`config.mk`:
```
export PLATFORM = ihp-sg13g2
export DESIGN_NAME = mem_lsu_master
export DESIGN_NICKNAME = d
export VERILOG_FILES = /design/src/rtl/mem_lsu_master.sv
export SDC_FILE = /design/constraint.sdc
export NUM_CORES = 1
export LEC_CHECK = 0
export ABC_AREA = 0
export BUFFER_PORTS_ARGS = -buffer_cell sg13g2_buf_2
export CAP_MARGIN = 20
export CORE_ASPECT_RATIO = 1.1
export CORE_MARGIN = 25
export CORE_UTILIZATION = 59
export CTS_BUF_LIST = sg13g2_buf_2
export CTS_CLUSTER_DIAMETER = 80
export CTS_CLUSTER_SIZE = 7
export DETAILED_ROUTE_END_ITERATION = 8
export GPL_TIMING_DRIVEN = 1
export PLACE_DENSITY_LB_ADDON = 0.1
export REMOVE_ABC_BUFFERS = 1
export SYNTH_ARGS = -nofsm -noshare
export SYNTH_HDL_FRONTEND = slang
export SYNTH_SLANG_ARGS = --single-unit
```
`constraint.sdc`:
```
create_clock -name clk -period 4.09 [get_ports clk]
set_clock_uncertainty 0.2 [all_clocks]
set_input_delay 0.409 -clock clk [delete_from_list [all_inputs] [get_ports clk]]
set_output_delay 0.409 -clock clk [all_outputs]
set_load 0.05 [all_outputs]
```
`src/rtl/mem_lsu_master.sv`:
```
// ---------------------------------------------------------------------------
// mem_lsu_master
//
// This is a load/store unit that sits between a RISC-V core and a simple
// word-addressed memory. The memory read path is combinational.
//
// It handles one request at a time:
//   - Loads take one memory read cycle. The selected lane is then sign- or
//     zero-extended.
//   - Word stores write directly.
//   - Byte and half stores use a read-modify-write sequence.
//   - Misaligned accesses, illegal width codes and out-of-range addresses
//     go straight to an error response. No memory access is made for them.
//
// Ports
//   clk, rst                 : clock; asynchronous active-high reset
//   req_valid / req_ready    : request handshake from the core
//   req_store                : 1 = store, 0 = load
//   req_funct3               : RISC-V width code (B/H/W/BU/HU)
//   req_addr, req_wdata      : byte address and right-aligned store data
//   resp_valid / resp_ready  : response handshake back to the core
//   resp_rdata, resp_err     : extended load data and error flag
//   mem_a, mem_we, mem_wd    : word address, write enable, write data
//   mem_rd                   : read word (combinational from mem_a)
// ---------------------------------------------------------------------------
module mem_lsu_master #(
    parameter int MEM_AW  = 16,
    parameter int TIMEOUT = 0
) (
    input  logic              clk,
    input  logic              rst,
    input  logic              req_valid,
    output logic              req_ready,
    input  logic              req_store,
    input  logic [2:0]        req_funct3,
    input  logic [31:0]       req_addr,
    input  logic [31:0]       req_wdata,
    output logic              resp_valid,
    input  logic              resp_ready,
    output logic [31:0]       resp_rdata,
    output logic              resp_err,
    output logic [MEM_AW-1:0] mem_a,
    output logic              mem_we,
    output logic [31:0]       mem_wd,
    input  logic [31:0]       mem_rd
);

    // TIMEOUT is a reserved parameter. Any non-zero value is rejected
    // when the design is elaborated.
    generate
        if (TIMEOUT != 0) begin : g_timeout_reserved
            $error("mem_lsu_master: TIMEOUT is reserved and must be 0");
        end
    endgenerate

    typedef enum logic [1:0] {IDLE, RD, WR, RESP} state_t;

    state_t              state, state_nx;
    logic                lat_store;
    logic [2:0]          lat_f3;
    logic [MEM_AW+1:0]   lat_addr;
    logic [31:0]         lat_wdata;
    logic [31:0]         rword;
    logic [31:0]         rdata_q;
    logic                err_q;

    logic                accept;
    logic                misaligned, illegal, out_of_range, req_bad;
    logic [31:0]         byte_sh;
    logic [7:0]          lane_b;
    logic [15:0]         lane_h;
    logic [31:0]         load_data;
    logic [31:0]         merged;

    assign accept = req_valid && (state == IDLE);

    // Request checks are made on the live request inputs, because they
    // only matter on the edge where the request is accepted.
    // Width code 110 also matches the W pattern in its low bits. That
    // case is harmless, since 110 is flagged as illegal anyway.
    always_comb begin
        misaligned   = ((req_funct3[1:0] == 2'b01) && req_addr[0]) ||
                       ((req_funct3[1:0] == 2'b10) && (req_addr[1:0] != 2'b00));
        illegal      = req_store ? (req_funct3 > 3'b010)
                                 : ((req_funct3 == 3'b011) || (req_funct3 == 3'b110) ||
                                    (req_funct3 == 3'b111));
        out_of_range = (req_addr >> (MEM_AW + 2)) != 32'd0;
        req_bad      = misaligned || illegal || out_of_range;
    end

    // This block picks the addressed lane out of the word being read and
    // extends it according to the latched width code.
    always_comb begin
        byte_sh   = mem_rd >> {lat_addr[1:0], 3'b000};
        lane_b    = byte_sh[7:0];
        lane_h    = lat_addr[1] ? mem_rd[31:16] : mem_rd[15:0];
        load_data = mem_rd;
        case (lat_f3)
            3'b000:  load_data = {{24{lane_b[7]}}, lane_b};
            3'b001:  load_data = {{16{lane_h[15]}}, lane_h};
            3'b100:  load_data = {24'd0, lane_b};
            3'b101:  load_data = {16'd0, lane_h};
            default: load_data = mem_rd;
        endcase
    end

    // This block builds the read-modify-write word: the captured word,
    // with only the addressed byte or half replaced by the store data.
    always_comb begin
        merged = rword;
        if (lat_f3[1:0] == 2'b00) begin
            case (lat_addr[1:0])
                2'b00:   merged[7:0]   = lat_wdata[7:0];
                2'b01:   merged[15:8]  = lat_wdata[7:0];
                2'b10:   merged[23:16] = lat_wdata[7:0];
                default: merged[31:24] = lat_wdata[7:0];
            endcase
        end else if (lat_f3[1:0] == 2'b01) begin
            if (lat_addr[1]) merged[31:16] = lat_wdata[15:0];
            else             merged[15:0]  = lat_wdata[15:0];
        end
    end

    // Next-state logic. Byte and half stores pass through RD so that the
    // existing word is captured before it is written back.
    always_comb begin
        state_nx = state;
        case (state)
            IDLE: begin
                if (accept) begin
                    if (req_bad)                      state_nx = RESP;
                    else if (!req_store)              state_nx = RD;
                    else if (req_funct3 == 3'b010)    state_nx = WR;
                    else                              state_nx = RD;
                end
            end
            RD:      state_nx = lat_store ? WR : RESP;
            WR:      state_nx = RESP;
            RESP:    state_nx = resp_ready ? IDLE : RESP;
            default: state_nx = IDLE;
        endcase
    end

    // State register, request latches and response registers.
    // The response registers are loaded on the way into RESP and are
    // cleared once the response is consumed. Outside RESP they read as 0.
    always_ff @(posedge clk or posedge rst) begin
        if (rst) begin
            state     <= IDLE;
            lat_store <= 1'b0;
            lat_f3    <= 3'b000;
            lat_addr  <= '0;
            lat_wdata <= 32'd0;
            rword     <= 32'd0;
            rdata_q   <= 32'd0;
            err_q     <= 1'b0;
        end else begin
            state <= state_nx;
            if (accept) begin
                lat_store <= req_store;
                lat_f3    <= req_funct3;
                lat_addr  <= req_addr[MEM_AW+1:0];
                lat_wdata <= req_wdata;
                rdata_q   <= 32'd0;
                err_q     <= req_bad;
            end
            if (state == RD) begin
                rword <= mem_rd;
                if (!lat_store) rdata_q <= load_data;
            end
            if ((state == RESP) && resp_ready) begin
                rdata_q <= 32'd0;
                err_q   <= 1'b0;
            end
        end
    end

    assign req_ready  = (state == IDLE);
    assign resp_valid = (state == RESP);
    assign resp_rdata = rdata_q;
    assign resp_err   = err_q;
    assign mem_we     = (state == WR);
    assign mem_a      = ((state == RD) || (state == WR)) ? lat_addr[MEM_AW+1:2] : '0;
    assign mem_wd     = (state == WR) ? ((lat_f3 == 3'b010) ? lat_wdata : merged) : 32'd0;

endmodule

```
Word level (Yosys, flattened, before mapping)
Index checks and enable logic that the tools add are counted.
Word-level totals
  flip-flop bits (word level): 121
  bits of input ports: 104
  output and inout bits: 84
Cells by class
  magnitude comparators: 1
  eq/ne operators: 17
  shift-type cells: 1
  mux-type cells: 27
  reductions and logical operators: 18
Operators with widths (number)
  $mux W32: 8
  $pmux W32 S4: 1
  $mux W16: 4
  $mux W8: 4
  $reduce_bool A32 Y1: 1
  $shr A32 B5 Y8: 1
  $eq A3 B3 Y1 const B: 4
  $mux W2: 5
  $eq A3 B2 Y1 const B: 3
  $eq A2 B1 Y1 const B: 4
  $eq A2 B2 Y1 const B: 4
  $pmux W2 S4: 1
  $logic_not A2 Y1: 3
  $logic_or A1 B1 Y1: 6
  $logic_and A1 B1 Y1: 4
  $mux W1: 4
  $reduce_bool A2 Y1: 2
  $eq A3 B1 Y1 const B: 1
  $gt A3 B2 Y1 const B: 1
  $logic_not A3 Y1: 1
  $reduce_or A3 Y1: 1
  $ne A2 B1 Y1 const B: 1

Logic depth before layout (Yosys ltp)
Gate-level depths: netlist (run 1).
  word-level depth: 9
  mapped depth: 8
  mapped depth without buffers: 5

Worst setup path after synthesis (run 1)
No wires, ideal clock.
  path type: register -> output
  start point: register lat_addr[1]
  end point: output mem_wd[16]
  arrival time: 1.287 ns
  data required time: 3.481 ns
  slack: 2.194 ns
  stages on the path, launching flop included: 8
  cell sequence: dfrbpq_1 buf_16 nor2b_1 nand2_1 buf_1 mux2_1 nor2_1 nor3_1
On the way
  word-level cells in the longest chain between the ends: 5
RTL lines
  from (decl): RTL line 61  | logic [MEM_AW+1:0] lat_addr;
  from (signal assigned): RTL line 162  | lat_addr <= req_addr[MEM_AW+1:0];
  $eq A2 B2 Y1 or $mux W16 (tied branches): RTL line 112, 119
  $mux W8 or $mux W32 (tied branches): RTL line 112, 118
  $mux W32 *: RTL line 111  | if (lat_f3[1:0] == 2'b00) begin
  $mux W32 * (2 in series): RTL line 184  | assign mem_wd = (state == WR) ? ((lat_f3 == 3'b010) ? lat_wdata : merged) : 32'd0;
  to (decl): RTL line 44  | output logic [31:0] mem_wd,
Every way passes the cells marked *; elsewhere a longest branch is shown, timed or not.

Worst setup path in the final report (run 1)
  start point: register lat_f3[1]
  end point: output mem_wd[15]
On the way
  word-level cells in the longest chain between the ends: 5
RTL lines
  from (decl): RTL line 60  | logic [2:0] lat_f3;
  from (signal assigned): RTL line 161  | lat_f3 <= req_funct3;
  $eq A2 B1 Y1: RTL line 118  | end else if (lat_f3[1:0] == 2'b01) begin
  $mux W32: RTL line 118
  $mux W32: RTL line 111
  $mux W32 * (2 in series): RTL line 184
Marked as above.

==> results.json, run 1 <==
{
  "wirelength_metal2_um": 17100,
  "fin_util_pct": 79.0,
  "initial_core_util_pct": 60.8,
  "port-buffer-count": 187,
  "ir_worst_vdd_mv": 10.3,
  "ys_types": 33,
  "grt_setup_unrepaired": "no",
  "rrSetupSlack_ns": 2.27,
  "power_density_nw_per_um2": 378,
  "core_area_um2": 19200,
  "fin_cells": 990,
  "drv_slew": 0,
  "critPathRequiredTime_ns": 3.48,
  "hold_depth": 3,
  "route.detailed.drc": 0,
  "crit_type": "reg2out",
  "timing.final.ws_setup_ns": 1.48,
  "dr.pass1.iters": 5,
  "clockBufferDepth": 3,
  "drive_gt1_share_pct": 25.1,
  "drt_iter0_drc": 490,
  "tapCellCount": 0,
  "fin_hold_ws_ns": 0.0481,
  "total_power_mw": 5.72,
  "clkTransAtPathRegs_ns": 0.04,
  "grt_pass1_wl_um": 47600,
  "gp_congestion": 0.614,
  "ys.flop_type": "dfrbpq_1",
  "fanout_violations": 1,
  "worstReg2RegStart": "state[1]$_DFFE_PP0P_",
  "status": "finished, violations left",
  "p_leak_nw": 377,
  "io_pins": 188,
  "placed_cells": 848,
  "drt_wl_total_um": 32500,
  "syn_inst": 642,
  "relSlewSlack_pct": 81.1,
  "antenna_found_initial": 0,
  "layout_common_cells": "buf_2 (236), dfrbpq_1 (121), mux2_1 (95)",
  "fmax_ghz": 0.384,
  "cts_made_buffers": 49,
  "finalSetupViolCount": 0,
  "netlist_area_um2": 11700,
  "fin_crit_ns": 2.61,
  "cts_setup_buffers": 0,
  "htreeDepth": 5,
  "synth_warnings": 1,
  "wl_per_cell_um": 32.8,
  "hpwl_um": 24600,
  "routed-via-count": 6409,
  "final_area_um2": 15100,
  "arrival_ns": 2.00,
  "r2r_cells": 8,
  "clk_latency_ns": 0.41,
  "fp.dieH_um": 197,
  "place_ws_ns": 1.95,
  "synth_area_leaders": "dfrbpq_1 (51%), mux2_1 (15%), a22oi_1 (5.9%)",
  "grt_overflow": 0,
  "cp-start-kind": "flop",
  "yosysTopAreaCellShare_pct": 50.9,
  "route.metal4.wl_um": 1920,
  "violations": "fanout limit",
  "rows": 38,
  "ys_seq_area_share_pct": 50.9,
  "grt_usage_pct": 11.7,
  "cp_max_fo": 8,
  "viasPerCell": 6.47,
  "die_area_um2": 36300,
  "wl_metal3_um": 13400,
  "root_buffer": "buf_2",
  "cts.sinks": 121,
  "timing.final.crit_share_pct": 63.7,
  "hp-class": "in2reg",
  "ys_seq_elements": 121,
  "placed_cell_area_um2": 13200,
  "hold_end": "state[1]$_DFFE_PP0P_",
  "worstHoldStart": "req_valid",
  "area_growth_pct": 29.9,
  "final_common_cell": "buf_2",
  "maxCapViolations": 0,
  "grt_max_degree": 17,
  "fin_nets": 1089,
  "die_w_um": 184,
  "finalHoldViolations": 0,
  "tightest_slew_ns": 0.473,
  "yosysTopAreaCell": "dfrbpq_1",
  "r2r_end": "resp_rdata[3]$_DFF_PP0_",
  "endpoint_kind": "output pin",
  "avgSynthCellArea_um2": 18.1,
  "cts_tree": "done",
  "diodes": 0,
  "drtAntennaViolNets": 0,
  "finalSetupTns_ns": 0,
  "grt_pass1_vias": 6376
}
## synthesized netlist by cell type (8+ instances only)
library cell / count
and2_1: 19
buf_2: 17
inv_1: 32
o21ai_1: 49
nor2_1: 27
a21oi_1: 39
dfrbpq_1: 121
or2_1: 11
a22oi_1: 63
nand2b_1: 16
buf_1: 20
nand2_1: 59
a221oi_1: 8
nor3_1: 19
buf_4: 11
mux2_1: 95
## layer usage
layer   GRT usage, %  vias to the layer above  part of all wire (%)
Metal1             -                     3048                     -
Metal2          30.8                     3053                    53
Metal3          17.1                      297                    41
Metal4         0.282                       11                   5.9
Metal5             0                        -                  0.19
## power by group
group	internal [mW]	total [mW]	switching, mW
Clock	0.240	0.548	0.308
Sequential	2.35	2.63	0.285
Combinational	0.953	2.54	1.58
## registers in the layout, summed over array words and instances, names as in the netlist
name        flops
lat_wdata      32
lat_addr       18
rword          32
resp_rdata     32
state           2
resp_err        1
lat_f3          3
lat_store       1
## cell families (layout without fill, tap and decap cells)
group	Yosys count	after routing	synth area share (%)
AOI/OAI and AO/OA	166	166	14.5
buffers and inverters	86	434	6.89
DFF	121	121	50.9
muxes	96	96	15.1
and+or+nand+nor	173	173	12.6
## area by class of cell
type / instances / area [um^2]
inverters: 33 / 181
fillers: 757 / 4030
clock inverters: 7 / 38.1
repair buffers: 345 / 3620
flip-flops and latches: 121 / 5930
clock buffers: 49 / 445
multi-input cells: 435 / 4920
## worst max-delay path by stage
stage | slack (ns) | cells after the start | from | to
floorplan | 1.20 | 1 | rst | lat_addr[0]$_DFFE_PP0P_
global placement | 2.03 | 8 | lat_f3[1]$_DFFE_PP0P_ | mem_wd[15]
detailed placement | 1.95 | 8 | lat_f3[1]$_DFFE_PP0P_ | mem_wd[15]
CTS | 1.49 | 8 | lat_f3[1]$_DFFE_PP0P_ | mem_wd[15]
global route | 1.30 | 8 | lat_f3[1]$_DFFE_PP0P_ | mem_wd[15]
finish | 1.48 | 8 | lat_f3[1]$_DFFE_PP0P_ | mem_wd[15]
## worst max-delay path, stage by stage (launching register included)
cell      delay (ns)
dfrbpq_1        0.18
buf_1           0.15
nor2b_2         0.20
nor2b_1         0.40
a21oi_2         0.12
buf_1           0.17
nand2b_1        0.13
a21oi_2         0.07
buf_2           0.17
## timing repair
action                                 4_1_cts  5_1_grt
endpoints found under the hold margin       75       23
resized for setup                            0        0
hold buffers                                69       17
(Power assumes the default switching activity.)
==> run 2, diff against run 1 <==
--- a/config.mk
+++ b/config.mk
@@ -10,7 +10,7 @@
 export CAP_MARGIN = 20
 export CORE_ASPECT_RATIO = 1.1
 export CORE_MARGIN = 25
-export CORE_UTILIZATION = 59
+export CORE_UTILIZATION = 50
 export CTS_BUF_LIST = sg13g2_buf_2
 export CTS_CLUSTER_DIAMETER = 80
 export CTS_CLUSTER_SIZE = 7
==> constraint.sdc (replaced) <==
create_clock -name clk -period 2.27 [get_ports clk]
set_clock_uncertainty 0.2 [all_clocks]
set_input_delay 0.227 -clock clk [delete_from_list [all_inputs] [get_ports clk]]
set_output_delay 0.227 -clock clk [all_outputs]
set_load 0.05 [all_outputs]
==> results.json, run 2 (same netlist as run 1, synthesis figures left out) <==
{
  "diodes": 0,
  "total_power_mw": 10.4,
  "core_area_um2": 22500,
  "antenna_found_initial": 0,
  "grt_busiest_layer": "Metal2",
  "drv_slew": 0,
  "grt_pass1_vias": 6404,
  "drt_iter0_drc": 340,
  "finalHoldViolations": 0,
  "clk_latency_ns": 0.41,
  "finalSetupViolCount": 0,
  "rrSetupSlack_ns": 0.53,
  "hpwl_um": 24500,
  "grt_usage_pct": 9.96,
  "relSlewSlack_pct": 87.6,
  "worstPathCellList": "dlygate4sd3_1, buf_2, nor4_1, dlygate4sd3_1, nand3_1, dlygate4sd3_1, nor3_2, or2_1, o21ai_1, dlygate4sd3_1",
  "placed_cells": 856,
  "dr.pass1.iters": 5,
  "port-buffer-count": 187,
  "wl_per_cell_um": 31.1,
  "fin_nets": 1112,
  "grtUsagemetal2_pct": 25.5,
  "final_area_um2": 15400,
  "io_pins": 188,
  "hp-class": "reg2reg",
  "crit_type": "in2reg",
  "fin_crit_ns": 2.21,
  "timing.final.crit_share_pct": 97.4,
  "critPathLaunch": "req_addr[29]",
  "p_leak_nw": 563,
  "area_growth_pct": 32.6,
  "place_ws_ns": 0.461,
  "grt_pass1_wl_um": 47200,
  "clkTransAtPathRegs_ns": 0.05,
  "ir_worst_vdd_mv": 16.3,
  "htreeDepth": 5,
  "cp-start-kind": "primary input",
  "arrival_ns": 2.31,
  "violations": "fanout limit",
  "fin_hold_ws_ns": 0.0951,
  "worstReg2RegStart": "lat_addr[0]$_DFFE_PP0P_",
  "status": "finished, violations left",
  "clockBufferDepth": 3,
  "wl_metal3_um": 13600,
  "power_density_nw_per_um2": 671,
  "fin_cells": 1013,
  "die_area_um2": 41100,
  "grt_overflow": 0,
  "maxCapViolations": 0,
  "drive_gt1_share_pct": 26.1,
  "die_w_um": 196,
  "tightest_slew_ns": 0.310,
  "layout_common_cells": "buf_2 (245), dfrbpq_1 (120), dlygate4sd3_1 (96)",
  "fanout_violations": 1,
  "cts_made_buffers": 49,
  "r2r_end": "resp_rdata[5]$_DFF_PP0_",
  "cts_tree": "done",
  "placed_cell_area_um2": 13300,
  "route.detailed.drc": 0,
  "fillers": 1059,
  "timing.final.ws_setup_ns": 0.0579,
  "drtAntennaViolNets": 0,
  "grt_max_degree": 17,
  "critPathMostFrequentCell": "dlygate4sd3_1",
  "max_stage_delay_ns": 0.41,
  "drt_wl_total_um": 31600,
  "fmax_ghz": 0.452,
  "finalSetupTns_ns": 0,
  "initial_core_util_pct": 51.9,
  "root_buffer": "buf_2",
  "cts.sinks": 121,
  "route.metal4.wl_um": 1230,
  "critPathRequiredTime_ns": 2.36,
  "routed-via-count": 6180,
  "wirelength_metal2_um": 16700,
  "r2r_cells": 6,
  "worstSetupEndpoint": "state[0]$_DFFE_PP0P_",
  "rows": 41,
  "gp_congestion": 0.566,
  "metal4_usage_pct": 0.265,
  "fin_util_pct": 68.8,
  "cp_max_fo": 2,
  "gr-usage-metal3_pct": 15.2,
  "final_common_cell": "buf_2",
  "tapCellCount": 0,
  "viasPerCell": 6.10,
  "endpoint_kind": "flop",
  "slowest_stage": "dlygate4sd3_1",
  "fp.dieH_um": 210
}
## run 2: cell types whose count changed in the layout (fill, tap and decap cells not counted), moves of 2 or more
cell and change:
buf_1 +2, buf_2 +9, dlygate4sd3_1 +10, buf_4 +2
## run 2: routing by layer
layer | share of wire [%] | up-vias
Metal1 | - | 3098
Metal2 | 53 | 2879
Metal3 | 43 | 201
Metal4 | 3.9 | 2
Metal5 | 0.0063 | -
## run 2: cell type report
class | count | area, um^2 | area share [%]
Multi-Input combinational cell | 435 | 4940 | 32.0
Clock buffer | 49 | 445 | 2.88
Timing Repair Buffer | 368 | 3910 | 25.3
Sequential cell | 121 | 5930 | 38.4
Inverter | 33 | 181 | 1.17
Clock inverter | 7 | 38.1 | 0.247
## run 2: where the power goes
part	internal, mW	switching (mW)	total, mW
Combinational	1.80	2.85	4.65
Sequential	4.23	0.497	4.73
Clock	0.432	0.555	0.987
Total	6.46	3.90	10.4
## run 2: worst min-delay path by stage
stage	start	cells after the start	to
after floorplan	rword[10]$_DFFE_PP0P_	2	rword[10]$_DFFE_PP0P_
after global placement	resp_err$_DFFE_PP0P_	2	resp_err$_DFFE_PP0P_
after detailed placement	resp_rdata[14]$_DFF_PP0_	2	resp_rdata[14]$_DFF_PP0_
after CTS	resp_err$_DFFE_PP0P_	2	resp_err$_DFFE_PP0P_
after global routing	rst	3	lat_f3[1]$_DFFE_PP0P_
final	resp_err$_DFFE_PP0P_	2	resp_err$_DFFE_PP0P_
## run 2: repair_timing
| action | CTS | global route |
|---|---|---|
| gates resized for setup | 0 | 13 |
| endpoints found under the hold margin | 121 | 0 |
| setup endpoints to repair | 0 | 39 |
| setup buffers | 0 | 5 |
| hold buffers | 96 | 0 |
## run 2: worst max-delay path: cells and delay by family
family / cells / cell delay [ns]
compound gates: 1 / 0.05
buf+inv: 5 / 1.65
simple gates: 4 / 0.37
==> run 3, diff against run 2 <==
--- a/config.mk
+++ b/config.mk
@@ -10,8 +10,8 @@
 export CAP_MARGIN = 20
 export CORE_ASPECT_RATIO = 1.1
 export CORE_MARGIN = 25
-export CORE_UTILIZATION = 50
-export CTS_BUF_LIST = sg13g2_buf_2
+export CORE_UTILIZATION = 49
+export CTS_BUF_LIST = sg13g2_buf_16
 export CTS_CLUSTER_DIAMETER = 80
 export CTS_CLUSTER_SIZE = 7
 export DETAILED_ROUTE_END_ITERATION = 8
==> results.json, run 3 (same netlist as run 1, synthesis figures left out) <==
{
  "grt_max_degree": 17,
  "diodes": 0,
  "io_pins": 188,
  "fillers": 944,
  "fp.dieH_um": 212,
  "arrival_ns": 1.63,
  "root_buffer": "buf_16",
  "cp_max_fo": 8,
  "drtAntennaViolNets": 0,
  "gp_congestion": 0.611,
  "place_ws_ns": 0.440,
  "r2r_end": "resp_rdata[22]$_DFF_PP0_",
  "cp-start-kind": "flop",
  "swShare_pct": 32.5,
  "worstReg2RegStart": "state[0]$_DFFE_PP0P_",
  "fin_nets": 1100,
  "port-buffer-count": 187,
  "hold_depth": 2,
  "area_growth_pct": 46.4,
  "grt_setup_unrepaired": "no",
  "grt_overflow": 0,
  "rows": 42,
  "grt_pass1_vias": 6442,
  "routed-via-count": 6247,
  "die_area_um2": 41700,
  "critPathRequiredTime_ns": 1.84,
  "tapCellCount": 0,
  "drt_iter0_drc": 341,
  "final_area_um2": 17100,
  "initial_core_util_pct": 50.1,
  "clk_latency_ns": 0.29,
  "fin_crit_ns": 2.05,
  "viasPerCell": 6.24,
  "rrSetupSlack_ns": 0.52,
  "hpwl_um": 25000,
  "final_common_cell": "buf_2",
  "clockBufferDepth": 3,
  "violations": "fanout limit",
  "ir_worst_vdd_mv": 7.11,
  "tightest_slew_ns": 0.367,
  "cts_made_buffers": 49,
  "hold_end": "resp_err$_DFFE_PP0P_",
  "cell_internal_pwr_mw": 9.13,
  "r2r_cells": 7,
  "core_area_um2": 23200,
  "clkTransAtPathRegs_ns": 0.02,
  "die_w_um": 197,
  "hp-class": "reg2reg",
  "cts.sinks": 121,
  "htreeDepth": 5,
  "crit_type": "reg2out",
  "relSlewSlack_pct": 85.4,
  "endpoint_kind": "output pin",
  "fin_cells": 1001,
  "drv_slew": 0,
  "total_power_mw": 13.5,
  "p_leak_nw": 571,
  "cts_setup_buffers": 0,
  "drive_gt1_share_pct": 25.6,
  "p_comb_share_pct": 34.2,
  "cts_tree": "done",
  "maxCapViolations": 0,
  "grt_pass1_wl_um": 48700,
  "finalSetupTns_ns": 0,
  "fin_hold_ws_ns": 0.0879,
  "timing.final.ws_setup_ns": 0.216,
  "layout_common_cells": "buf_2 (192), dfrbpq_1 (121), mux2_1 (95)",
  "placed_cells": 855,
  "timing.final.crit_share_pct": 90.5,
  "switchingPower_mw": 4.40,
  "finalHoldViolations": 0,
  "seqPwrFrac_pct": 35.2,
  "drt_wl_total_um": 32700,
  "status": "finished, violations left",
  "grt_usage_pct": 10.4,
  "dr.pass1.iters": 4,
  "route.detailed.drc": 0,
  "worstHoldStart": "resp_err$_DFFE_PP0P_",
  "antenna_found_initial": 0,
  "clockPowerShare_pct": 30.6,
  "wl_per_cell_um": 32.7,
  "placed_cell_area_um2": 13300,
  "fin_util_pct": 73.4,
  "power_density_nw_per_um2": 793,
  "fmax_ghz": 0.487,
  "finalSetupViolCount": 0,
  "fanout_violations": 1
}
-- run 3: worst max-delay path by stage --
stage               depth (start not counted)  slack (ns)                     from                 endpoint
floorplan                                   1       -0.44                      rst  lat_addr[0]$_DFFE_PP0P_
global placement                            7        0.53    lat_f3[1]$_DFFE_PP0P_               mem_wd[18]
detailed placement                          6        0.44  lat_addr[1]$_DFFE_PP0P_               mem_wd[16]
CTS                                         6        0.13  lat_addr[1]$_DFFE_PP0P_               mem_wd[16]
global route                                7        0.04  lat_addr[1]$_DFFE_PP0P_               mem_wd[31]
finish                                      6        0.22  lat_addr[1]$_DFFE_PP0P_               mem_wd[18]
-- run 3: timing repair --
action	4_1_cts	5_1_grt
hold endpoints to repair	110	3
hold buffers	89	1
gates resized for setup	0	4
endpoints found under the setup margin	0	9
-- run 3: critical path, cell delays in order, from the launching register on --
cell and delay (ns):
dfrbpq_1 0.22, nor2b_1 0.32, nand2_2 0.28, mux2_1 0.19, nor2_1 0.04, nor3_1 0.11, buf_2 0.18
-- run 3: final cells by class --
cell class | instances | area (um^2) | area share (%)
Clock buffer | 49 | 2220 | 13.0
Clock inverter | 7 | 38.1 | 0.223
Inverter | 33 | 181 | 1.06
Multi-Input combinational cell | 435 | 4930 | 28.9
Sequential cell | 121 | 5930 | 34.8
Timing Repair Buffer | 356 | 3760 | 22.0
-- run 3: power by group through the flow --
stage	Clock, mW	Sequential (mW)	Combinational (mW)
2_1_floorplan	0	4.98	2.77
3_3_place_gp	0	4.76	4.38
3_5_place_dp	0	4.77	4.46
4_1_cts	4.15	4.76	4.59
5_1_grt	4.28	4.84	4.97
6_report	4.14	4.76	4.63
-- run 3: per-layer routing --
metal / vias up / GRT usage (%) / wire length, um
Metal5: - / 0 / 0
Metal3: 193 / 15.6 / 14000
Metal4: 0 / 0.233 / 1170
Metal1: 3081 / - / -
Metal2: 2973 / 26.8 / 17600
